The PDK used here is ASAP7 with modified .lib files: the timing, capacitance and power values were changed, while the .lef, .gds and wire RC files are unchanged. All results below are for the modified .lib, and differ from what the original PDK gives.

--- src/rtl/pipe_ctrl_hazard_unit_if.sv ---
// Bundle between the MIPS ID-stage decoder and the pipeline control/hazard unit:
// decoded ID fields in; staged control, forwarding selects and pipeline steering out.
interface pipe_ctrl_hazard_unit_if #(
  parameter int unsigned RA_W  = 5,
  parameter int unsigned CNT_W = 16
);
  logic            id_RegDst;
  logic            id_ALUSrc;
  logic            id_MemToReg;
  logic            id_RegWrite;
  logic            id_MemRead;
  logic            id_MemWrite;
  logic            id_Branch;
  logic [1:0]      id_ALUOp;
  logic [RA_W-1:0] id_rs;
  logic [RA_W-1:0] id_rt;
  logic [RA_W-1:0] id_rd;
  logic            ex_zero;

  logic            ex_RegDst;
  logic            ex_ALUSrc;
  logic [1:0]      ex_ALUOp;
  logic [RA_W-1:0] ex_rs;
  logic [RA_W-1:0] ex_rt;
  logic            mem_MemRead;
  logic            mem_MemWrite;
  logic            wb_MemToReg;
  logic            wb_RegWrite;
  logic [RA_W-1:0] wb_wreg;
  logic [1:0]      fwd_a;
  logic [1:0]      fwd_b;
  logic            pc_write;
  logic            ifid_write;
  logic            ifid_flush;
  logic            pc_src;
  logic [CNT_W-1:0] stall_cnt;
  logic [CNT_W-1:0] flush_cnt;

  modport master (
    output id_RegDst, id_ALUSrc, id_MemToReg, id_RegWrite, id_MemRead, id_MemWrite,
           id_Branch, id_ALUOp, id_rs, id_rt, id_rd, ex_zero,
    input  ex_RegDst, ex_ALUSrc, ex_ALUOp, ex_rs, ex_rt, mem_MemRead, mem_MemWrite,
           wb_MemToReg, wb_RegWrite, wb_wreg, fwd_a, fwd_b, pc_write, ifid_write,
           ifid_flush, pc_src, stall_cnt, flush_cnt
  );

  modport slave (
    input  id_RegDst, id_ALUSrc, id_MemToReg, id_RegWrite, id_MemRead, id_MemWrite,
           id_Branch, id_ALUOp, id_rs, id_rt, id_rd, ex_zero,
    output ex_RegDst, ex_ALUSrc, ex_ALUOp, ex_rs, ex_rt, mem_MemRead, mem_MemWrite,
           wb_MemToReg, wb_RegWrite, wb_wreg, fwd_a, fwd_b, pc_write, ifid_write,
           ifid_flush, pc_src, stall_cnt, flush_cnt
  );
endinterface

--- src/rtl/pipe_ctrl_hazard_unit.sv ---
// Five-stage MIPS control pipeline: ID/EX, EX/MEM, MEM/WB control registers,
// load-use stall, taken-beq squash, EX operand forwarding and event counters.
module pipe_ctrl_hazard_unit #(
  parameter int unsigned RA_W  = 5,
  parameter int unsigned CNT_W = 16
) (
  input logic                   clk,
  input logic                   rst_n,
  pipe_ctrl_hazard_unit_if.slave bus
);
  localparam logic [CNT_W-1:0] CNT_MAX = '1;

  logic            ex_reg_dst, ex_alu_src, ex_mem_to_reg, ex_reg_write;
  logic            ex_mem_read, ex_mem_write, ex_branch;
  logic [1:0]      ex_alu_op;
  logic [RA_W-1:0] ex_rs, ex_rt, ex_rd;
  logic            mem_mem_to_reg, mem_reg_write, mem_mem_read, mem_mem_write;
  logic [RA_W-1:0] mem_wreg;
  logic            wb_mem_to_reg, wb_reg_write;
  logic [RA_W-1:0] wb_wreg;
  logic [CNT_W-1:0] stall_cnt, flush_cnt;

  logic            stall, taken, bubble;
  logic [RA_W-1:0] ex_wreg;
  logic [1:0]      fwd_a, fwd_b;

  // EX/MEM result wins over MEM/WB; $0 is never forwarded.
  function automatic logic [1:0] fwd_sel(input logic [RA_W-1:0] src);
    if (mem_reg_write && (mem_wreg != '0) && (mem_wreg == src)) return 2'b10;
    if (wb_reg_write  && (wb_wreg  != '0) && (wb_wreg  == src)) return 2'b01;
    return 2'b00;
  endfunction

  always_comb begin
    ex_wreg = ex_reg_dst ? ex_rd : ex_rt;
    stall   = ex_mem_read && (ex_rt != '0) &&
              ((ex_rt == bus.id_rs) || (ex_rt == bus.id_rt));
    taken   = ex_branch && bus.ex_zero;
    bubble  = stall || taken;
    fwd_a   = fwd_sel(ex_rs);
    fwd_b   = fwd_sel(ex_rt);
  end

  // ID/EX: control zeroed on a bubble, register fields always follow ID.
  always_ff @(posedge clk or negedge rst_n) begin
    if (!rst_n) begin
      ex_reg_dst    <= 1'b0;
      ex_alu_src    <= 1'b0;
      ex_mem_to_reg <= 1'b0;
      ex_reg_write  <= 1'b0;
      ex_mem_read   <= 1'b0;
      ex_mem_write  <= 1'b0;
      ex_branch     <= 1'b0;
      ex_alu_op     <= 2'b00;
      ex_rs         <= '0;
      ex_rt         <= '0;
      ex_rd         <= '0;
    end else begin
      ex_reg_dst    <= bubble ? 1'b0  : bus.id_RegDst;
      ex_alu_src    <= bubble ? 1'b0  : bus.id_ALUSrc;
      ex_mem_to_reg <= bubble ? 1'b0  : bus.id_MemToReg;
      ex_reg_write  <= bubble ? 1'b0  : bus.id_RegWrite;
      ex_mem_read   <= bubble ? 1'b0  : bus.id_MemRead;
      ex_mem_write  <= bubble ? 1'b0  : bus.id_MemWrite;
      ex_branch     <= bubble ? 1'b0  : bus.id_Branch;
      ex_alu_op     <= bubble ? 2'b00 : bus.id_ALUOp;
      ex_rs         <= bus.id_rs;
      ex_rt         <= bus.id_rt;
      ex_rd         <= bus.id_rd;
    end
  end

  // EX/MEM and MEM/WB advance every cycle.
  always_ff @(posedge clk or negedge rst_n) begin
    if (!rst_n) begin
      mem_mem_to_reg <= 1'b0;
      mem_reg_write  <= 1'b0;
      mem_mem_read   <= 1'b0;
      mem_mem_write  <= 1'b0;
      mem_wreg       <= '0;
      wb_mem_to_reg  <= 1'b0;
      wb_reg_write   <= 1'b0;
      wb_wreg        <= '0;
    end else begin
      mem_mem_to_reg <= ex_mem_to_reg;
      mem_reg_write  <= ex_reg_write;
      mem_mem_read   <= ex_mem_read;
      mem_mem_write  <= ex_mem_write;
      mem_wreg       <= ex_wreg;
      wb_mem_to_reg  <= mem_mem_to_reg;
      wb_reg_write   <= mem_reg_write;
      wb_wreg        <= mem_wreg;
    end
  end

  // Saturating event counters; a taken branch masks a coincident stall.
  always_ff @(posedge clk or negedge rst_n) begin
    if (!rst_n) begin
      stall_cnt <= '0;
      flush_cnt <= '0;
    end else begin
      if (stall && !taken && (stall_cnt != CNT_MAX)) stall_cnt <= stall_cnt + CNT_W'(1);
      if (taken && (flush_cnt != CNT_MAX))           flush_cnt <= flush_cnt + CNT_W'(1);
    end
  end

  assign bus.ex_RegDst    = ex_reg_dst;
  assign bus.ex_ALUSrc    = ex_alu_src;
  assign bus.ex_ALUOp     = ex_alu_op;
  assign bus.ex_rs        = ex_rs;
  assign bus.ex_rt        = ex_rt;
  assign bus.mem_MemRead  = mem_mem_read;
  assign bus.mem_MemWrite = mem_mem_write;
  assign bus.wb_MemToReg  = wb_mem_to_reg;
  assign bus.wb_RegWrite  = wb_reg_write;
  assign bus.wb_wreg      = wb_wreg;
  assign bus.fwd_a        = fwd_a;
  assign bus.fwd_b        = fwd_b;
  assign bus.pc_write     = !(stall && !taken);
  assign bus.ifid_write   = !(stall && !taken);
  assign bus.ifid_flush   = taken;
  assign bus.pc_src       = taken;
  assign bus.stall_cnt    = stall_cnt;
  assign bus.flush_cnt    = flush_cnt;
endmodule

--- src/flat_wrapper.sv ---
// flat-port wrapper written by rule: the top's interface ports become plain ports
module pipe_ctrl_hazard_unit_flat 
#(
  parameter int unsigned RA_W  = 5,
  parameter int unsigned CNT_W = 16
)
  (clk, rst_n, bus_id_RegDst, bus_id_ALUSrc, bus_id_MemToReg, bus_id_RegWrite, bus_id_MemRead, bus_id_MemWrite, bus_id_Branch, bus_id_ALUOp, bus_id_rs, bus_id_rt, bus_id_rd, bus_ex_zero, bus_ex_RegDst, bus_ex_ALUSrc, bus_ex_ALUOp, bus_ex_rs, bus_ex_rt, bus_mem_MemRead, bus_mem_MemWrite, bus_wb_MemToReg, bus_wb_RegWrite, bus_wb_wreg, bus_fwd_a, bus_fwd_b, bus_pc_write, bus_ifid_write, bus_ifid_flush, bus_pc_src, bus_stall_cnt, bus_flush_cnt);
  pipe_ctrl_hazard_unit_if #(.RA_W(RA_W), .CNT_W(CNT_W)) bus_i ();
  input logic clk;
  input logic rst_n;
  input wire logic [$bits(bus_i.id_RegDst)-1:0] bus_id_RegDst;
  input wire logic [$bits(bus_i.id_ALUSrc)-1:0] bus_id_ALUSrc;
  input wire logic [$bits(bus_i.id_MemToReg)-1:0] bus_id_MemToReg;
  input wire logic [$bits(bus_i.id_RegWrite)-1:0] bus_id_RegWrite;
  input wire logic [$bits(bus_i.id_MemRead)-1:0] bus_id_MemRead;
  input wire logic [$bits(bus_i.id_MemWrite)-1:0] bus_id_MemWrite;
  input wire logic [$bits(bus_i.id_Branch)-1:0] bus_id_Branch;
  input wire logic [$bits(bus_i.id_ALUOp)-1:0] bus_id_ALUOp;
  input wire logic [$bits(bus_i.id_rs)-1:0] bus_id_rs;
  input wire logic [$bits(bus_i.id_rt)-1:0] bus_id_rt;
  input wire logic [$bits(bus_i.id_rd)-1:0] bus_id_rd;
  input wire logic [$bits(bus_i.ex_zero)-1:0] bus_ex_zero;
  output wire logic [$bits(bus_i.ex_RegDst)-1:0] bus_ex_RegDst;
  output wire logic [$bits(bus_i.ex_ALUSrc)-1:0] bus_ex_ALUSrc;
  output wire logic [$bits(bus_i.ex_ALUOp)-1:0] bus_ex_ALUOp;
  output wire logic [$bits(bus_i.ex_rs)-1:0] bus_ex_rs;
  output wire logic [$bits(bus_i.ex_rt)-1:0] bus_ex_rt;
  output wire logic [$bits(bus_i.mem_MemRead)-1:0] bus_mem_MemRead;
  output wire logic [$bits(bus_i.mem_MemWrite)-1:0] bus_mem_MemWrite;
  output wire logic [$bits(bus_i.wb_MemToReg)-1:0] bus_wb_MemToReg;
  output wire logic [$bits(bus_i.wb_RegWrite)-1:0] bus_wb_RegWrite;
  output wire logic [$bits(bus_i.wb_wreg)-1:0] bus_wb_wreg;
  output wire logic [$bits(bus_i.fwd_a)-1:0] bus_fwd_a;
  output wire logic [$bits(bus_i.fwd_b)-1:0] bus_fwd_b;
  output wire logic [$bits(bus_i.pc_write)-1:0] bus_pc_write;
  output wire logic [$bits(bus_i.ifid_write)-1:0] bus_ifid_write;
  output wire logic [$bits(bus_i.ifid_flush)-1:0] bus_ifid_flush;
  output wire logic [$bits(bus_i.pc_src)-1:0] bus_pc_src;
  output wire logic [$bits(bus_i.stall_cnt)-1:0] bus_stall_cnt;
  output wire logic [$bits(bus_i.flush_cnt)-1:0] bus_flush_cnt;
  assign bus_i.id_RegDst = bus_id_RegDst;
  assign bus_i.id_ALUSrc = bus_id_ALUSrc;
  assign bus_i.id_MemToReg = bus_id_MemToReg;
  assign bus_i.id_RegWrite = bus_id_RegWrite;
  assign bus_i.id_MemRead = bus_id_MemRead;
  assign bus_i.id_MemWrite = bus_id_MemWrite;
  assign bus_i.id_Branch = bus_id_Branch;
  assign bus_i.id_ALUOp = bus_id_ALUOp;
  assign bus_i.id_rs = bus_id_rs;
  assign bus_i.id_rt = bus_id_rt;
  assign bus_i.id_rd = bus_id_rd;
  assign bus_i.ex_zero = bus_ex_zero;
  assign bus_ex_RegDst = bus_i.ex_RegDst;
  assign bus_ex_ALUSrc = bus_i.ex_ALUSrc;
  assign bus_ex_ALUOp = bus_i.ex_ALUOp;
  assign bus_ex_rs = bus_i.ex_rs;
  assign bus_ex_rt = bus_i.ex_rt;
  assign bus_mem_MemRead = bus_i.mem_MemRead;
  assign bus_mem_MemWrite = bus_i.mem_MemWrite;
  assign bus_wb_MemToReg = bus_i.wb_MemToReg;
  assign bus_wb_RegWrite = bus_i.wb_RegWrite;
  assign bus_wb_wreg = bus_i.wb_wreg;
  assign bus_fwd_a = bus_i.fwd_a;
  assign bus_fwd_b = bus_i.fwd_b;
  assign bus_pc_write = bus_i.pc_write;
  assign bus_ifid_write = bus_i.ifid_write;
  assign bus_ifid_flush = bus_i.ifid_flush;
  assign bus_pc_src = bus_i.pc_src;
  assign bus_stall_cnt = bus_i.stall_cnt;
  assign bus_flush_cnt = bus_i.flush_cnt;
  pipe_ctrl_hazard_unit #(.RA_W(RA_W), .CNT_W(CNT_W)) u_core (.clk(clk), .rst_n(rst_n), .bus(bus_i));
endmodule
--- config.mk ---
export PLATFORM = asap7
export DESIGN_NAME = pipe_ctrl_hazard_unit_flat
export DESIGN_NICKNAME = d
export VERILOG_FILES = /design/src/rtl/pipe_ctrl_hazard_unit_if.sv /design/src/rtl/pipe_ctrl_hazard_unit.sv /design/src/flat_wrapper.sv
export SDC_FILE = /design/constraint.sdc
export NUM_CORES = 1
export LEC_CHECK = 0
export ABC_AREA = 1
export ABC_CLOCK_PERIOD_IN_PS = 375
export BC_NLDM_LIB_FILES = /design/modified/asap7sc7p5t_AO_RVT_FF_nldm_211120.lib /design/modified/asap7sc7p5t_INVBUF_RVT_FF_nldm_220122.lib /design/modified/asap7sc7p5t_OA_RVT_FF_nldm_211120.lib /design/modified/asap7sc7p5t_SIMPLE_RVT_FF_nldm_211120.lib /design/modified/asap7sc7p5t_SEQ_RVT_FF_nldm_220123.lib
export BUFFER_PORTS_ARGS = -buffer_cell BUFx2_ASAP7_75t_R
export CORE_MARGIN = 1
export CORE_UTILIZATION = 31
export CORNER = BC
export CTS_BUF_LIST = BUFx8_ASAP7_75t_R
export DETAILED_ROUTE_END_ITERATION = 10
export GPL_TIMING_DRIVEN = 0
export PLACE_DENSITY = 0.61
export SETUP_SLACK_MARGIN = 30.0
export SLEW_MARGIN = 20
export SYNTH_ARGS = -nofsm -noshare
export SYNTH_HDL_FRONTEND = slang
export SYNTH_SLANG_ARGS = --single-unit
--- constraint.sdc ---
# times in ps, capacitances in fF
create_clock -name clk -period 375 [get_ports clk]
set_clock_uncertainty 15 [all_clocks]
set_input_delay 75 -clock clk [delete_from_list [all_inputs] [get_ports clk]]
set_output_delay 75 -clock clk [all_outputs]
set_load 2 [all_outputs]
--- asap7_excerpts/config.mk ---
# Excerpt of asap7/config.mk
# The design's config.mk overrides what is set with ?=.
export DONT_USE_CELLS          = *x1p*_ASAP7* *xp*_ASAP7*
export DONT_USE_CELLS          += SDF* ICG*
export MIN_ROUTING_LAYER       ?= M2
export MIN_CLK_ROUTING_LAYER   ?= M4
export MAX_ROUTING_LAYER       ?= M7
--- asap7_excerpts/tech.lef ---
# Excerpt of asap7/lef/asap7_tech_1x_201209.lef
LAYER M2
  TYPE ROUTING ;
  DIRECTION HORIZONTAL ;
  WIDTH 0.018 ;
  PITCH 0.045 0.036 ;
END M2
LAYER M3
  TYPE ROUTING ;
  DIRECTION VERTICAL ;
  PITCH 0.036 ;
  WIDTH 0.018 ;
END M3
LAYER M4
  TYPE ROUTING ;
  DIRECTION HORIZONTAL ;
  PITCH 0.048 ;
  WIDTH 0.024 ;
END M4
LAYER M5
  TYPE ROUTING ;
  DIRECTION VERTICAL ;
  PITCH 0.048 ;
  WIDTH 0.024 ;
END M5
LAYER M6
  TYPE ROUTING ;
  DIRECTION HORIZONTAL ;
  PITCH 0.064 ;
  WIDTH 0.032 ;
END M6
LAYER M7
  TYPE ROUTING ;
  DIRECTION VERTICAL ;
  PITCH 0.064 ;
  WIDTH 0.032 ;
  TYPE ROUTING ;
  DIRECTION VERTICAL ;
END M7
# Excerpt of asap7/lef/asap7sc7p5t_28_R_1x_220121a.lef
SITE asap7sc7p5t
  CLASS CORE ;
  SIZE 0.054 BY 0.270 ;
END asap7sc7p5t
--- asap7_excerpts/setRC.tcl ---
# Excerpt of asap7/setRC.tcl
# kohm/um and fF/um, for estimates until the routed wires are extracted.
set_layer_rc -layer M2 -resistance 4.62311E-02 -capacitance 1.84542E-01
set_layer_rc -layer M3 -resistance 3.63251E-02 -capacitance 1.53955E-01
set_layer_rc -layer M4 -resistance 2.03083E-02 -capacitance 1.89434E-01
set_layer_rc -layer M5 -resistance 1.93005E-02 -capacitance 1.71593E-01
set_layer_rc -layer M6 -resistance 1.18619E-02 -capacitance 1.76146E-01
set_layer_rc -layer M7 -resistance 1.25311E-02 -capacitance 1.47030E-01
set_wire_rc -signal -resistance 3.23151E-02 -capacitance 1.73323E-01
set_wire_rc -clock -resistance 5.13971E-02 -capacitance 1.44549E-01
--- asap7_excerpts/modified/cells.lib ---
/* modified .lib (not the original values) */
/* Excerpt of the modified library that the flow read. Cells: for some kinds of gate, the type with
   the most instances after synthesis (run 1). It also covers part of the worst setup path after
   layout (run 1). Delay tables are given for some arcs of that path, cut to the rows and columns
   near its slews and loads. Further tables are examples, with their first few index points only.
   Units and nominal conditions, the same in each file, are given once. Everything else is left out.
   */
/* /design/modified/asap7sc7p5t_AO_RVT_FF_nldm_211120.lib (modified) */
library (asap7sc7p5t_AO_RVT_FF_nldm_211120) {
  delay_model : table_lookup;
  capacitive_load_unit (1,ff);
  leakage_power_unit : "1pW";
  time_unit : "1ps";
  voltage_unit : "1V";
  nom_voltage : 0.77;
  lu_table_template (delay_template_7x7_x1) {
    variable_1 : input_net_transition;
    variable_2 : total_output_net_capacitance;
  }
  cell (AOI21x1_ASAP7_75t_R) {
    area : 0.11664;
    leakage_power () {
      value : 101.799;
    }
    pin (Y) {
      direction : output;
      function : "(!A1 * !B) + (!A2 * !B)";
      timing () {
        related_pin : "A1";
        timing_sense : negative_unate;
        timing_type : combinational;
        cell_rise (delay_template_7x7_x1) {
          index_1 ("5, 10");
          index_2 ("0.36, 0.72");
          values ( \
            "6.26655, 7.35459", \
            "7.25377, 8.46334" \
          );
        }
      }
    }
    pin (A1) {
      direction : input;
      capacitance : 0.867853;
      rise_capacitance : 0.856296;
      fall_capacitance : 0.867853;
    }
    pin (A2) {
      direction : input;
      capacitance : 0.762839;
      rise_capacitance : 0.762188;
      fall_capacitance : 0.762839;
    }
    pin (B) {
      direction : input;
      capacitance : 0.869134;
      rise_capacitance : 0.869134;
      fall_capacitance : 0.867391;
    }
  }
}
/* /design/modified/asap7sc7p5t_INVBUF_RVT_FF_nldm_220122.lib (modified) */
library (asap7sc7p5t_INVBUF_RVT_FF_nldm_211120) {
  lu_table_template (delay_template_7x7_x1) {
    variable_1 : input_net_transition;
    variable_2 : total_output_net_capacitance;
  }
  cell (BUFx6f_ASAP7_75t_R) {
    area : 0.1458;
    leakage_power () {
      value : 474.893;
    }
    pin (Y) {
      direction : output;
      function : "A";
      timing () {
        related_pin : "A";
        timing_sense : positive_unate;
        timing_type : combinational;
        cell_fall (delay_template_7x7_x1) {
          index_1 ("10, 20");
          index_2 ("2.88, 5.76, 11.52");
          values ( \
            "17.3746, 19.4793, 23.0685", \
            "21.3728, 23.5101, 27.0335" \
          );
        }
      }
    }
    pin (A) {
      direction : input;
      capacitance : 1.31983;
      rise_capacitance : 1.31983;
      fall_capacitance : 1.31632;
    }
  }
  cell (INVx1_ASAP7_75t_R) {
    area : 0.04374;
    leakage_power () {
      value : 37.1825;
    }
    pin (Y) {
      direction : output;
      function : "!A";
      timing () {
        related_pin : "A";
        timing_sense : negative_unate;
        timing_type : combinational;
        cell_rise (delay_template_7x7_x1) {
          index_1 ("5, 10, 20");
          index_2 ("0.72, 1.44, 2.88");
          values ( \
            "8.28838, 11.4399, 17.6111", \
            "10.647, 14.1236, 20.267", \
            "13.985, 18.6029, 25.8796" \
          );
        }
      }
    }
    pin (A) {
      direction : input;
      capacitance : 0.622182;
      rise_capacitance : 0.622147;
      fall_capacitance : 0.622182;
    }
  }
}
/* /design/modified/asap7sc7p5t_OA_RVT_FF_nldm_211120.lib (modified) */
library (asap7sc7p5t_OA_RVT_FF_nldm_211120) {
  lu_table_template (delay_template_7x7_x1) {
    variable_1 : input_net_transition;
    variable_2 : total_output_net_capacitance;
  }
  cell (OA21x2_ASAP7_75t_R) {
    area : 0.10206;
    leakage_power () {
      value : 182.325;
    }
    pin (Y) {
      direction : output;
      function : "(A1 * B) + (A2 * B)";
      timing () {
        related_pin : "A1";
        timing_sense : positive_unate;
        timing_type : combinational;
        cell_rise (delay_template_7x7_x1) {
          index_1 ("5, 10, 20");
          index_2 ("1.44, 2.88");
          values ( \
            "24.9326, 28.9666", \
            "27.2623, 31.2973", \
            "31.7289, 35.7224" \
          );
        }
      }
    }
    pin (A1) {
      direction : input;
      capacitance : 0.60599;
      rise_capacitance : 0.597918;
      fall_capacitance : 0.60599;
    }
    pin (A2) {
      direction : input;
      capacitance : 0.63552;
      rise_capacitance : 0.63552;
      fall_capacitance : 0.635453;
    }
    pin (B) {
      direction : input;
      capacitance : 0.623595;
      rise_capacitance : 0.623595;
      fall_capacitance : 0.616667;
    }
  }
}
/* /design/modified/asap7sc7p5t_SIMPLE_RVT_FF_nldm_211120.lib (modified) */
library (asap7sc7p5t_SIMPLE_RVT_FF_nldm_250407) {
  lu_table_template (delay_template_7x7) {
    variable_1 : input_net_transition;
    variable_2 : total_output_net_capacitance;
  }
  power_lut_template (power_template_7x7) {
    variable_1 : input_transition_time;
    variable_2 : total_output_net_capacitance;
  }
  cell (AND2x2_ASAP7_75t_R) {
    area : 0.08748;
    cell_leakage_power : 160.846;
    leakage_power () {
      value : 160.846;
    }
    pin (Y) {
      direction : output;
      function : "(A * B)";
    }
    pin (A) {
      direction : input;
      capacitance : 0.582493;
      rise_capacitance : 0.582493;
      fall_capacitance : 0.570863;
    }
    pin (B) {
      direction : input;
      capacitance : 0.594321;
      rise_capacitance : 0.593423;
      fall_capacitance : 0.594321;
    }
  }
  cell (AND4x1_ASAP7_75t_R) {
    area : 0.10206;
    pin (Y) {
      direction : output;
      function : "(A * B * C * D)";
      timing () {
        related_pin : "A";
        timing_sense : positive_unate;
        timing_type : combinational;
        cell_rise (delay_template_7x7) {
          index_1 ("10, 20, 40");
          index_2 ("0.72, 1.44, 2.88");
          values ( \
            "20.3938, 23.3067, 28.1863", \
            "23.0109, 25.9105, 30.7754", \
            "26.8329, 29.7872, 34.7932" \
          );
        }
      }
    }
    pin (A) {
      direction : input;
      capacitance : 0.677318;
      rise_capacitance : 0.67608;
      fall_capacitance : 0.677318;
    }
    pin (B) {
      direction : input;
      capacitance : 0.632275;
      rise_capacitance : 0.632275;
      fall_capacitance : 0.621415;
    }
    pin (C) {
      direction : input;
      capacitance : 0.630474;
      rise_capacitance : 0.630474;
      fall_capacitance : 0.618651;
    }
    pin (D) {
      direction : input;
      capacitance : 0.648958;
      rise_capacitance : 0.648958;
      fall_capacitance : 0.636383;
    }
  }
  cell (NAND2x1_ASAP7_75t_R) {
    area : 0.08748;
    cell_leakage_power : 75.2135;
    leakage_power () {
      value : 75.2135;
    }
    pin (Y) {
      direction : output;
      function : "(!A) + (!B)";
      timing () {
        related_pin : "A";
        timing_sense : negative_unate;
        timing_type : combinational;
        cell_rise (delay_template_7x7) {
          index_1 ("5, 10");
          index_2 ("0.72, 1.44");
          values ( \
            "7.98759, 10.0499", \
            "9.6758, 11.7504" \
          );
        }
      }
      internal_power () {
        related_pin : "B";
        rise_power (power_template_7x7) {
          index_1 ("5, 10, 20");
          index_2 ("0.72, 1.44, 2.88");
          values ( \
            "0.290071, 0.317141, 0.34191", \
            "0.264562, 0.288048, 0.315366", \
            "0.255544, 0.269594, 0.288444" \
          );
        }
      }
    }
    pin (A) {
      direction : input;
      capacitance : 0.755286;
      rise_capacitance : 0.755286;
      fall_capacitance : 0.731717;
    }
    pin (B) {
      direction : input;
      capacitance : 0.756385;
      rise_capacitance : 0.755258;
      fall_capacitance : 0.756385;
    }
  }
  cell (NOR2x1_ASAP7_75t_R) {
    area : 0.08748;
    cell_leakage_power : 72.4792;
    leakage_power () {
      value : 72.4792;
    }
    pin (Y) {
      direction : output;
      function : "(!A * !B)";
      timing () {
        related_pin : "B";
        timing_sense : negative_unate;
        timing_type : combinational;
        cell_fall (delay_template_7x7) {
          index_1 ("10, 20");
          index_2 ("0.72, 1.44");
          values ( \
            "6.95187, 8.89087", \
            "8.63408, 11.198" \
          );
        }
      }
      internal_power () {
        related_pin : "B";
        rise_power (power_template_7x7) {
          index_1 ("5, 10, 20");
          index_2 ("0.72, 1.44");
          values ( \
            "0.559466, 0.572395", \
            "0.545091, 0.555813", \
            "0.542551, 0.547991" \
          );
        }
      }
    }
    pin (A) {
      direction : input;
      capacitance : 1.02407;
      rise_capacitance : 0.989585;
      fall_capacitance : 1.02407;
    }
    pin (B) {
      direction : input;
      capacitance : 1.03794;
      rise_capacitance : 1.03794;
      fall_capacitance : 1.0361;
    }
  }
  cell (TIEHIx1_ASAP7_75t_R) {
    area : 0.04374;
    cell_leakage_power : 1.1416;
    leakage_power () {
      value : 1.1416;
    }
    pin (H) {
      direction : output;
      function : "1";
    }
  }
  cell (XNOR2x2_ASAP7_75t_R) {
    area : 0.16038;
    cell_leakage_power : 200.675;
    leakage_power () {
      value : 200.675;
    }
    pin (Y) {
      direction : output;
      function : "(A * B) + (!A * !B)";
      timing () {
        related_pin : "A";
        timing_sense : non_unate;
        timing_type : combinational;
        cell_rise (delay_template_7x7) {
          index_1 ("5, 10");
          index_2 ("1.44, 2.88, 5.76");
          values ( \
            "35.0427, 38.8746, 45.7542", \
            "36.9953, 40.8363, 47.709" \
          );
        }
      }
    }
    pin (A) {
      direction : input;
      capacitance : 0.930726;
      rise_capacitance : 0.925214;
      fall_capacitance : 0.930726;
    }
    pin (B) {
      direction : input;
      capacitance : 0.872332;
      rise_capacitance : 0.872332;
      fall_capacitance : 0.789667;
    }
  }
}
/* /design/modified/asap7sc7p5t_SEQ_RVT_FF_nldm_220123.lib (modified) */
library (asap7sc7p5t_SEQ_RVT_FF_nldm_220123) {
  lu_table_template (delay_template_7x7) {
    variable_1 : input_net_transition;
    variable_2 : total_output_net_capacitance;
  }
  power_lut_template (passive_power_template_7x1) {
    variable_1 : input_transition_time;
  }
  cell (DFFASRHQNx1_ASAP7_75t_R) {
    area : 0.37908;
    leakage_power () {
      value : 198.298;
    }
    pin (QN) {
      direction : output;
      function : "IQN";
      timing () {
        related_pin : "CLK";
        timing_sense : non_unate;
        timing_type : rising_edge;
        cell_fall (delay_template_7x7) {
          index_1 ("5, 10, 20");
          index_2 ("1.44, 2.88, 5.76, 11.52");
          values ( \
            "48.1244, 55.6404, 67.104, 85.5916", \
            "49.9537, 57.4705, 68.9306, 87.4175", \
            "53.2809, 60.8079, 72.2687, 90.7524" \
          );
        }
      }
    }
    pin (CLK) {
      direction : input;
      capacitance : 0.488057;
      rise_capacitance : 0.488057;
      fall_capacitance : 0.487869;
      internal_power () {
        when : "(!D * !RESETN * !SETN * !QN)";
        rise_power (passive_power_template_7x1) {
          index_1 ("5, 10");
          values ( \
            "0.34119, 0.336253" \
          );
        }
      }
    }
    pin (D) {
      direction : input;
      capacitance : 0.604726;
      rise_capacitance : 0.604726;
      fall_capacitance : 0.601896;
    }
    pin (RESETN) {
      direction : input;
      capacitance : 0.778822;
      rise_capacitance : 0.778822;
      fall_capacitance : 0.776294;
    }
    pin (SETN) {
      direction : input;
      capacitance : 1.12953;
      rise_capacitance : 1.12725;
      fall_capacitance : 1.12953;
    }
    ff (IQN,IQNN) {
      clear : "!SETN";
      clocked_on : "CLK";
      next_state : "!D";
      preset : "!RESETN";
    }
  }
}
Results with the modified .lib:
; ---- Cells and area after synthesis (run 1), for the excerpt's cell types
[synth_cells_by_type]
columns = lib_cell, count, total_area_um2
row1 = DFFASRHQNx1, 72, 27.294
row2 = INVx1, 65, 2.843
row3 = NOR2x1, 58, 5.074
row4 = NAND2x1, 43, 3.762
row5 = AND2x2, 27, 2.362
row6 = XNOR2x2, 20, 3.208
row7 = AOI21x1, 15, 1.750
row8 = AND4x1, 5, 0.510
row9 = BUFx6f, 3, 0.437
row10 = OA21x2, 2, 0.204
row11 = TIEHIx1, 1, 0.044
row12 = other types (22), 99, 12.364
row13 = total, 410, 59.851

; ---- Worst setup path after layout (run 1), arc by arc
; Loads are pin plus wire capacitance. Wire resistance can move a delay away from a plain table lookup.
[layout_launch]
path_kind = register to output
launch_clock_arrival_ps = 53.3
[layout_arcs]
columns = lib_cell, arc, edge_in_out, input_wire_delay_ps, input_slew_ps, fanout, output_load_fF, cell_delay_ps, t_out_ps
row1 = DFFASRHQNx1, CLK -> QN, rise -> fall, 0.0, 16.0, 3, 5.37, 68.9, 122.2
row2 = BUFx3, A -> Y, fall -> fall, 0.8, 48.2, 2, 2.16, 30.7, 153.7
row3 = BUFx6f, A -> Y, fall -> fall, 0.2, 11.1, 2, 2.23, 17.3, 171.2
row4 = XNOR2x2, A -> Y, fall -> rise, 0.3, 6.9, 1, 0.71, 33.8, 205.3
row5 = AND4x1, A -> Y, rise -> rise, 0.1, 12.6, 2, 2.09, 26.1, 231.4
row6 = NOR2x1, B -> Y, rise -> fall, 0.2, 19.1, 1, 0.84, 8.9, 240.5
row7 = BUFx3, A -> Y, fall -> fall, 0.1, 9.4, 1, 2.11, 18.6, 259.2
[layout_path_end]
arrival_ps = 259.3
required_time_ps = 285.0
path_slack_ps = 25.7

Results with the modified .lib:
==> results of run 1 <==
[stage by stage]
| step | hold slack, ps | worst slack, ps | utilization | total power, mW |
|---|---|---|---|---|
| after floorplan | 24.7 | 93.6 | - | 0.485 |
| after global routing | 0.166 | 18.2 | 0.396 | 0.832 |
| after CTS | 1.01 | 23.4 | 0.395 | 0.808 |
| after global placement | 25.4 | 59.3 | 0.380 | 0.546 |
| after detailed placement | 25.6 | 57.3 | 0.381 | 0.547 |
| final | 3.86 | 25.7 | 0.396 | 0.802 |
[worst max-delay path, stage by stage (launching register included)]
cell and delay [ps]:
DFFASRHQNx1 69, BUFx3 31, BUFx6f 17, XNOR2x2 34, AND4x1 26, NOR2x1 9, BUFx3 19
[final cells by class]
| class | instances | area [µm²] | area share |
|---|---|---|---|
| sequential | 72 | 27.3 | 0.362 |
| buffer | 11 | 1.31 | 0.0174 |
| tap | 102 | 2.97 | 0.0394 |
| clock inverter | 7 | 0.685 | 0.00908 |
| clock buffer | 9 | 1.57 | 0.0209 |
| timing repair buffer | 96 | 7.20 | 0.0954 |
| inverter | 73 | 3.56 | 0.0471 |
| multi-input combinational | 253 | 27.7 | 0.367 |
| tie | 72 | 3.15 | 0.0417 |
[power groups by stage]
stage	registers (mW)	logic, mW	clock network, mW
after floorplan	0.304	0.181	0
after global placement	0.308	0.238	0
after detailed placement	0.308	0.239	0
after CTS	0.302	0.242	0.264
after global routing	0.304	0.254	0.274
final	0.302	0.240	0.260
[layer usage]
metal	GRT usage	up-vias
M2	0.119	2039
M4	0.0196	63
M1	-	1500
M6	0	0
M5	0.0334	3
M3	0.106	157
M7	0	-
[cell usage in the layout, fill, tap and decap left out, types with 2 or more instances in the layout]
cell,instances
BUFx2,88
DFFASRHQNx1,72
TIEHIx1,72
INVx1,65
NOR2x1,57
NAND2x1,43
AND2x2,27
NAND2x2,26
XNOR2x2,20
AO21x1,15
AOI21x1,15
AND3x1,14
BUFx3,13
XOR2x2,11
BUFx8,9
NOR2x2,6
INVx6,5
AND4x1,5
BUFx6f,4
NAND3x1,4
INVx3,3
INVx2,3
INVx4,2
AND2x4,2
OA21x2,2
[worst max path at each step]
stage                              from      endpoint  slack [ps]  cells past startpoint
finish              u_core.bus.ex_rt[1]  bus_fwd_b[0]          26                      6
global route        u_core.bus.ex_rt[1]  bus_fwd_b[0]          18                      6
CTS                 u_core.bus.ex_rt[1]  bus_fwd_b[0]          23                      6
detailed placement         bus_id_rt[0]  bus_pc_write          57                      9
global placement           bus_id_rt[0]  bus_pc_write          59                      9
floorplan           u_core.bus.ex_rt[1]  bus_pc_write          94                      8
[cells by family after synthesis]
| kind of cell | count (synthesis) |
|---|---|
| AO/OA/AOI/OAI | 36 |
| XOR/XNOR | 31 |
| buffers and inverters | 84 |
| flip-flops | 72 |
| other | 1 |
| AND/OR/NAND/NOR | 186 |
[what timing repair did]
item,CTS,global route
resized for setup,2,3
endpoints found under the setup margin,2,3
pin swaps,3,3
setup buffers,5,2
==> run_results.csv, run 1 <==
group,metric,value,unit
die,fp.dieH,15.9,µm
global_route,grt_overflow,0,
place,placed_cells,672,
clock_tree,clk_path_buf_depth,2,
synth,synth_simple_gate_area_share,0.315,
cells_and_area,stdcell_area,75.5,µm²
critical_path,crit_fanout,3,
route,routed.top_layer,"M6",
synth,synth_xor_area_frac,0.0831,
clock_tree,holdBufCountCts,0,
global_route,grt_pass1_vias,3826,
critical_path,reg2reg_depth,12,
critical_path,arrival,259,ps
route,dr.pass1.iters,4,
synth,synth_compound_area_frac,0.0641,
timing,setup-violations-final,0,
place,io_buffers,89,
min_path,hold_depth,1,
cells_and_area,n_fill_cell,956,
clock_tree,cts-root-buf,"BUFx8",
pwr,p_switching,0.273,mW
timing,rsz0062_at_grt,"yes",
route,vias_per_cell,5.41,
synth,ys_top_cells_by_area,"DFFASRHQNx1 46%, NOR2x1 8.5%, NAND2x2 6.3%, NAND2x1 6.3%, XNOR2x2 5.4%",
route,route.m3.wl,502,µm
place,gp_congestion,0.559,
synth,async_flop_share,1.00,
pwr,power_density,10600,mW/mm²
timing,fin_tns_setup,0,ps
die,rows,51,
route,drc,0,
synth,synth_fa_ha_area_frac,0,
route,wl_m4,85,µm
clock_tree,worstSkewPairLatency,55,ps
critical_path,reg2reg_slack,88,ps
synth,synth.distinct_cells,33,
place,placed_cell_area,72.4,µm²
synth,post_synth_inst_count,410,
synth,avgSynthCellArea,0.146,µm²
pwr,p_int,0.529,mW
cells_and_area,nNetsFinal,615,
clock_tree,cts_sinks,72,
critical_path,reg2reg_from,"u_core.bus.ex_rt[1]",
route,drt_wl_total,1.09,mm
cells_and_area,layout.cells.non_filler,695,
timing,post-route-period-util,0.932,
critical_path,r2r_end,"u_core.bus.stall_cnt[9]",
clock_tree,cts_inserted_buffers,9,
run,maxCapViolations,0,
route,drt_iter0_markers,89,
clock_tree,h-tree-depth,3,
synth,synth_top_area_frac,0.456,
critical_path,crit_required,285,ps
route,vias,3762,
timing,hold_violations,0,
route,routedWlPerCell,1.57,µm
pwr,swShare,0.340,
synth,yosysSeqAreaShare,0.456,
pwr,peakVddDrop,0.00259,V
pwr,p_seq_frac,0.376,
min_path,hold_end,"u_core.ex_rd[2]",
route,drt-m2-wl,416,µm
min_path,hold_class,"input pin to flop",
global_route,grt_pass1_wl,1.79,mm
outcome,status,"complete, no violations",
die,io_pins,90,
synth,ys_ff_latch,72,
die,coreArea,190,µm²
cells_and_area,syn_to_final_growth,26.1,%
die,dieArea,253,µm²
synth,synth-main-ff-cell,"DFFASRHQNx1",
timing,worst_pin_slew,218,ps
route,ant_nets,0,
die,initial_core_util,0.314,
timing,fmaxAchievable,2860,MHz
synth,synth_commonest_cells,"72 x DFFASRHQNx1, 65 x INVx1, 58 x NOR2x1",
clock_tree,path_clk_slew,17,ps
timing,slew_violations,0,
die,die_w,15.9,µm
clock_tree,cts_tree,"done",
cells_and_area,layout-drive-gt1-share,0.383,
global_route,grt_max_degree,73,
pwr,p_leak,55.5,nW
cells_and_area,num_antenna_cells,0,
critical_path,endpoint_kind,"output port",
synth,synth.most_common_cell,"DFFASRHQNx1",
synth,synth_comb_area_leader,"simple AND/OR/NAND/NOR gates",
synth,yosysTopAreaCell,"DFFASRHQNx1",
place,dpl.hpwl,836,µm
synth,syn_area,59.9,µm²
global_route,grtUsageTotal,0.0562,
critical_path,crit_type,"flop to output port",
timing,max_slew_margin,0.318,
pwr,power_frac_comb,0.300,
timing,fin_crit,349,ps
critical_path,start_kind,"flop",
synth,yosysWarnings,1,
pwr,p_clk_frac,0.324,
min_path,min_from,"bus_id_rd[2]",
cells_and_area,reg.largest.list,"u_core.bus.flush_cnt: 16 flops, u_core.bus.stall_cnt: 16 flops",
Note: power is estimated with default switching activity, not from simulation.
==> run 2: changes to the inputs <==
Settings changed: SETUP_SLACK_MARGIN 30.0 to default.
Results with the modified .lib:
==> run 2 against run 1 <==
  * Core utilization decreased by 0.13 points
  * Register-to-register slack improved by 3 ps
  * Sequential share of layout area increased by 0.12 points
  * Final cell count decreased by 0.14%
  * Via count decreased by 0.13%
  * Global-route usage about the same
  * Design area decreased by 0.33%
  * Clock-buffer cell count unchanged
  * Clock power about the same
  * Critical endpoint is now bus_pc_write
  * Largest power group unchanged
==> run_results.csv, run 2 (synthesis gave the netlist of run 1 again) <==
group,metric,value,unit
pwr,p_leak,54.9,nW
critical_path,crit_cells,9,
critical_path,crit_fanout,5,
cells_and_area,syn_to_final_growth,25.7,%
route,vias,3757,
clock_tree,cts_inserted_buffers,9,
critical_path,endpoint_kind,"output port",
critical_path,cp_cell_sequence,"INVx6, NOR2x1, NOR2x2, NOR2x1, NAND2x1, AOI21x1, NAND2x2, BUFx2, BUFx2",
timing,worst_pin_slew,212,ps
die,die_w,15.9,µm
cells_and_area,layout-drive-gt1-share,0.380,
clock_tree,cts_sinks,72,
run,maxCapViolations,0,
timing,max_slew_margin,0.339,
timing,fin_tns_setup,0,ps
timing,post-route-period-util,0.972,
critical_path,cp-startpoint,"u_core.bus.ex_rt[1]",
pwr,power_density,10600,mW/mm²
route,drt_iter0_markers,84,
critical_path,cp_slowest_cell,"DFFASRHQNx1",
clock_tree,path_clk_slew,17,ps
timing,hold_violations,0,
clock_tree,cts_tree,"done",
die,initial_core_util,0.314,
cells_and_area,reg.largest.list,"u_core.bus.flush_cnt: 16 flops, u_core.bus.stall_cnt: 16 flops",
pwr,peakVddDrop,0.00259,V
cells_and_area,num_antenna_cells,0,
min_path,hold_class,"input pin to flop",
die,io_pins,90,
place,io_buffers,89,
route,drc,0,
global_route,grt_pass1_vias,3809,
global_route,grt_max_degree,73,
die,rows,51,
cells_and_area,final_common_cell,"BUFx2",
pwr,total_power,0.801,mW
clock_tree,h-tree-depth,3,
timing,setup-violations-final,0,
place,dpl.hpwl,836,µm
route,drt_wl_total,1.08,mm
timing,fmaxAchievable,2740,MHz
die,coreArea,190,µm²
die,dieArea,253,µm²
route,route.m3.wl,492,µm
min_path,min_from,"bus_id_rd[2]",
critical_path,critical_path.top_delay_family,"flip-flops",
clock_tree,holdBufCountCts,0,
critical_path,start_kind,"flop",
critical_path,arrival,274,ps
route,routedWlPerCell,1.55,µm
die,fp.dieH,15.9,µm
timing,slew_violations,0,
global_route,grt_pass1_wl,1.78,mm
place,gp_congestion,0.559,
route,dr.pass1.iters,4,
route,ant_nets,0,
clock_tree,cts-root-buf,"BUFx8",
critical_path,max_stage_delay,74,ps
outcome,status,"complete, no violations",
route,wl_m4,89,µm
cells_and_area,nNetsFinal,614,
critical_path,crit_buf_inv,3,
route,vias_per_cell,5.41,
critical_path,endpoint,"bus_pc_write",
critical_path,crit_type,"flop to output port",
clock_tree,worstSkewPairLatency,55,ps
route,drt-m2-wl,407,µm
global_route,grt_overflow,0,
critical_path,reg2reg_depth,12,
clock_tree,clk_path_buf_depth,2,
critical_path,r2r_end,"u_core.bus.stall_cnt[9]",
critical_path,reg2reg_from,"u_core.bus.ex_rt[1]",
timing,fin_crit,364,ps
critical_path,crit_required,285,ps
cells_and_area,final_cell_mix,"91 x BUFx2, 72 x DFFASRHQNx1, 72 x TIEHIx1",
global_route,grtUsageTotal,0.0558,
critical_path,reg2reg_slack,91,ps
run 2: per-stage QoR:
step                       util  instance area, µm²  worst slack, ps  cells  hold slack (ps)
after CTS                 0.392                74.7            0.811    688             1.01
final                     0.395                75.2             10.6    694             3.89
after floorplan               -                63.0             93.6    481             24.7
after global placement    0.380                72.4             59.3    672             25.4
after global routing      0.395                75.2           -0.628    694            0.166
after detailed placement  0.381                72.4             57.3    672             25.6
run 2: worst register-to-register path, delay by kind of cell, from the launching register on:
kind	cells	stage delay [ps]
DFF	1	74
AOI/OAI and AO/OA	2	33
buffers and inverters	3	78
and+or+nand+nor	7	68
run 2: timing repair:
action | 4_1_cts | 5_1_grt
setup buffers | 0 | 6
endpoints found under the setup margin | 0 | 1
gates resized for setup | 0 | 0
endpoints found under the hold margin | 0 | 0
run 2: area by class of cell:
cell class / count / area, µm²
clock inverters: 7 / 0.685
clock buffers: 9 / 1.57
inverters: 73 / 3.56
plain buffers: 11 / 1.30
tie cells: 72 / 3.15
repair buffers: 95 / 7.03
well taps: 102 / 2.97
flip-flops and latches: 72 / 27.3
multi-input cells: 253 / 27.7
fillers: 956 / 115
run 2: how the worst min path moves through the flow:
stage / end / cells past startpoint / slack [ps]
3_5_place_dp: u_core.mem_reg_write / 1 / 26
2_1_floorplan: u_core.bus.mem_MemWrite / 1 / 25
6_report: u_core.ex_rd[2] / 1 / 4
3_3_place_gp: u_core.bus.wb_MemToReg / 1 / 25
4_1_cts: u_core.ex_rd[2] / 1 / 1
5_1_grt: u_core.ex_rd[2] / 1 / 0.2
run 2: power breakdown:
part,total (mW),switching (mW),internal (mW)
logic,0.239,0.116,0.124
registers,0.302,0.0329,0.269
clock network,0.260,0.124,0.136
total,0.801,0.272,0.528
run 2: metal layers:
metal,track usage,part of all wire,up-vias
M5,0.0334,0.079,3
M3,0.106,0.46,170
M4,0.0196,0.083,65
M7,0,0,-
M6,0,0.0019,0
M2,0.117,0.38,2022
M1,-,-,1497
==> run 3: changes to the inputs <==
==> constraint.sdc (replaced) <==
# times in ps, capacitances in fF
create_clock -name clk -period 375 [get_ports clk]
set_clock_uncertainty 15 [all_clocks]
set_input_delay 0 -clock clk [delete_from_list [all_inputs] [get_ports clk]]
set_output_delay 0 -clock clk [all_outputs]
set_load 2 [all_outputs]
Results with the modified .lib:
==> run 3 against run 2 <==
  * The run now ends with negative hold slack unresolved
  * Final cell count rose by 16%
  * Routed wire length rose by 9.1%
  * Via count rose by 13%
  * Sequential share of layout area fell by 3.6 points
  * Critical path type unchanged
==> run_results.csv, run 3 (synthesis gave the netlist of run 1 again) <==
group,metric,value,unit
outcome,status,"finished with violations",
outcome,violations,"negative hold slack",
timing,fmaxAchievable,3380,MHz
timing,setup-violations-final,0,
timing,max_slew_margin,0.631,
critical_path,crit_type,"flop to output port",
clock_tree,worstSkewPairLatency,55,ps
global_route,grt_pass1_wl,1.98,mm
timing,slew_violations,0,
pwr,total_power,0.829,mW
min_path,hold_class,"input pin to asynchronous set/reset pin",
pwr,p_clk_frac,0.313,
route,drt-m2-wl,440,µm
route,drc,0,
critical_path,start_kind,"flop",
cells_and_area,syn_to_final_growth,39.3,%
global_route,grt_pass1_vias,4400,
pwr,power_density,9940,mW/mm²
critical_path,path_common_cell,"BUFx2",
clock_tree,cts_inserted_buffers,9,
pwr,swShare,0.337,
critical_path,cp_slowest_cell,"DFFASRHQNx1",
timing,rsz0062_at_grt,"no",
cells_and_area,final_common_cell,"BUFx2",
place,gp_congestion,0.559,
route,vias,4232,
pwr,p_seq_frac,0.364,
clock_tree,holdBufCountCts,118,
timing,worst_pin_slew,118,ps
timing,fin_tns_setup,0,ps
critical_path,crit_fanout,5,
route,ant_nets,0,
clock_tree,path_clk_slew,17,ps
route,drt_iter0_markers,82,
die,io_pins,90,
die,rows,51,
pwr,p_int,0.549,mW
clock_tree,post-cts-setup-buffers,0,
timing,hold_ws,-1.14,ps
pwr,p_switching,0.280,mW
die,initial_core_util,0.314,
timing,timing.final.ws_setup,78.7,ps
clock_tree,clk_path_buf_depth,2,
critical_path,crit_required,360,ps
clock_tree,h-tree-depth,3,
global_route,grt_max_degree,73,
critical_path,cp_cell_sequence,"INVx6, AND2x4, NOR2x2, NOR2x1, NAND2x1, AOI21x1, NAND2x2, BUFx2, BUFx2",
cells_and_area,reg.largest.list,"u_core.bus.flush_cnt: 16 flops, u_core.bus.stall_cnt: 16 flops",
clock_tree,cts_tree,"done",
clock_tree,cts_sinks,72,
cells_and_area,nNetsFinal,726,
die,die_w,15.9,µm
critical_path,endpoint_kind,"output port",
timing,post-route-period-util,0.790,
place,io_buffers,89,
run,maxCapViolations,0,
die,fp.dieH,15.9,µm
clock_tree,cts-root-buf,"BUFx8",
cells_and_area,layout-drive-gt1-share,0.479,
route,wl_m4,88,µm
global_route,grtUsageTotal,0.0615,
route,dr.pass1.iters,4,
global_route,grt_overflow,0,
critical_path,max_stage_delay,77,ps
timing,hold_violations,2,
cells_and_area,finish.utilization,0.438,
route,route.m3.wl,581,µm
cells_and_area,num_antenna_cells,0,
cells_and_area,final_cell_mix,"208 x BUFx2, 72 x DFFASRHQNx1, 72 x TIEHIx1",
die,coreArea,190,µm²
critical_path,arrival,281,ps
pwr,peakVddDrop,0.00264,V
place,pre_cts_slack,102,ps
place,dpl.hpwl,836,µm
cells_and_area,n_fill_cell,967,
timing,fin_crit,296,ps
pwr,p_leak,63.5,nW
route,vias_per_cell,5.25,
pwr,power_frac_comb,0.323,
route,drt_wl_total,1.18,mm
die,dieArea,253,µm²
route,routedWlPerCell,1.46,µm
==> run 3: path summary, 6_finish.rpt <==
kind,start,end,slack [ps],depth (start not counted)
setup / recovery,u_core.bus.ex_rt[1],bus_pc_write,79,9
max in group asynchronous,rst_n,u_core.bus.flush_cnt[11],306,5
setup reg to reg,u_core.bus.ex_rt[1],u_core.bus.stall_cnt[9],99,11
min in group clk,bus_ex_zero,u_core.bus.flush_cnt[2],5,7
hold reg to reg,u_core.ex_mem_to_reg,u_core.mem_mem_to_reg,25,1
hold / removal,rst_n,u_core.bus.ex_rs[2],-1,5
==> run 3: layout make-up <==
cell class                      instances  area, µm²  area share
Timing Repair Buffer                  207       15.2       0.182
Tie cell                               72       3.15      0.0378
Sequential cell                        72       27.3       0.327
Clock inverter                          7      0.685     0.00822
Inverter                               73       3.56      0.0427
Tap cell                              102       2.97      0.0357
Multi-Input combinational cell        253       27.7       0.332
Clock buffer                            9       1.57      0.0189
Buffer                                 11       1.30      0.0156
==> run 3: layer usage <==
metal	share of wire	vias to the layer above	global-route usage
M7	0	-	0
M6	0.0017	0	0
M5	0.053	3	0.0275
M4	0.075	57	0.0200
M3	0.49	163	0.127
M2	0.37	2288	0.126
M1	-	1721	-
==> run 3: worst max-delay path: cells and delay by family, from the launching register on <==
kind	cells	cell delay, ps
flops	1	77
simple gates	5	56
buf+inv	3	66
compound gates	1	23
==> run 3: power by group through the flow <==
stage	Clock (mW)	Sequential [mW]	Combinational, mW
3_5_place_dp	0	0.308	0.239
6_report	0.260	0.301	0.268
2_1_floorplan	0	0.304	0.181
3_3_place_gp	0	0.308	0.238
4_1_cts	0.264	0.302	0.270
5_1_grt	0.274	0.304	0.282
==> run 3: per-stage QoR <==
stage,hold slack (ps),cell area (µm²),cells
CTS,0.657,83.4,806
global placement,-12.2,72.4,672
global route,1.80,83.4,806
floorplan,-35.1,63.0,481
detailed placement,-12.1,72.4,672
finish,-1.14,83.4,806
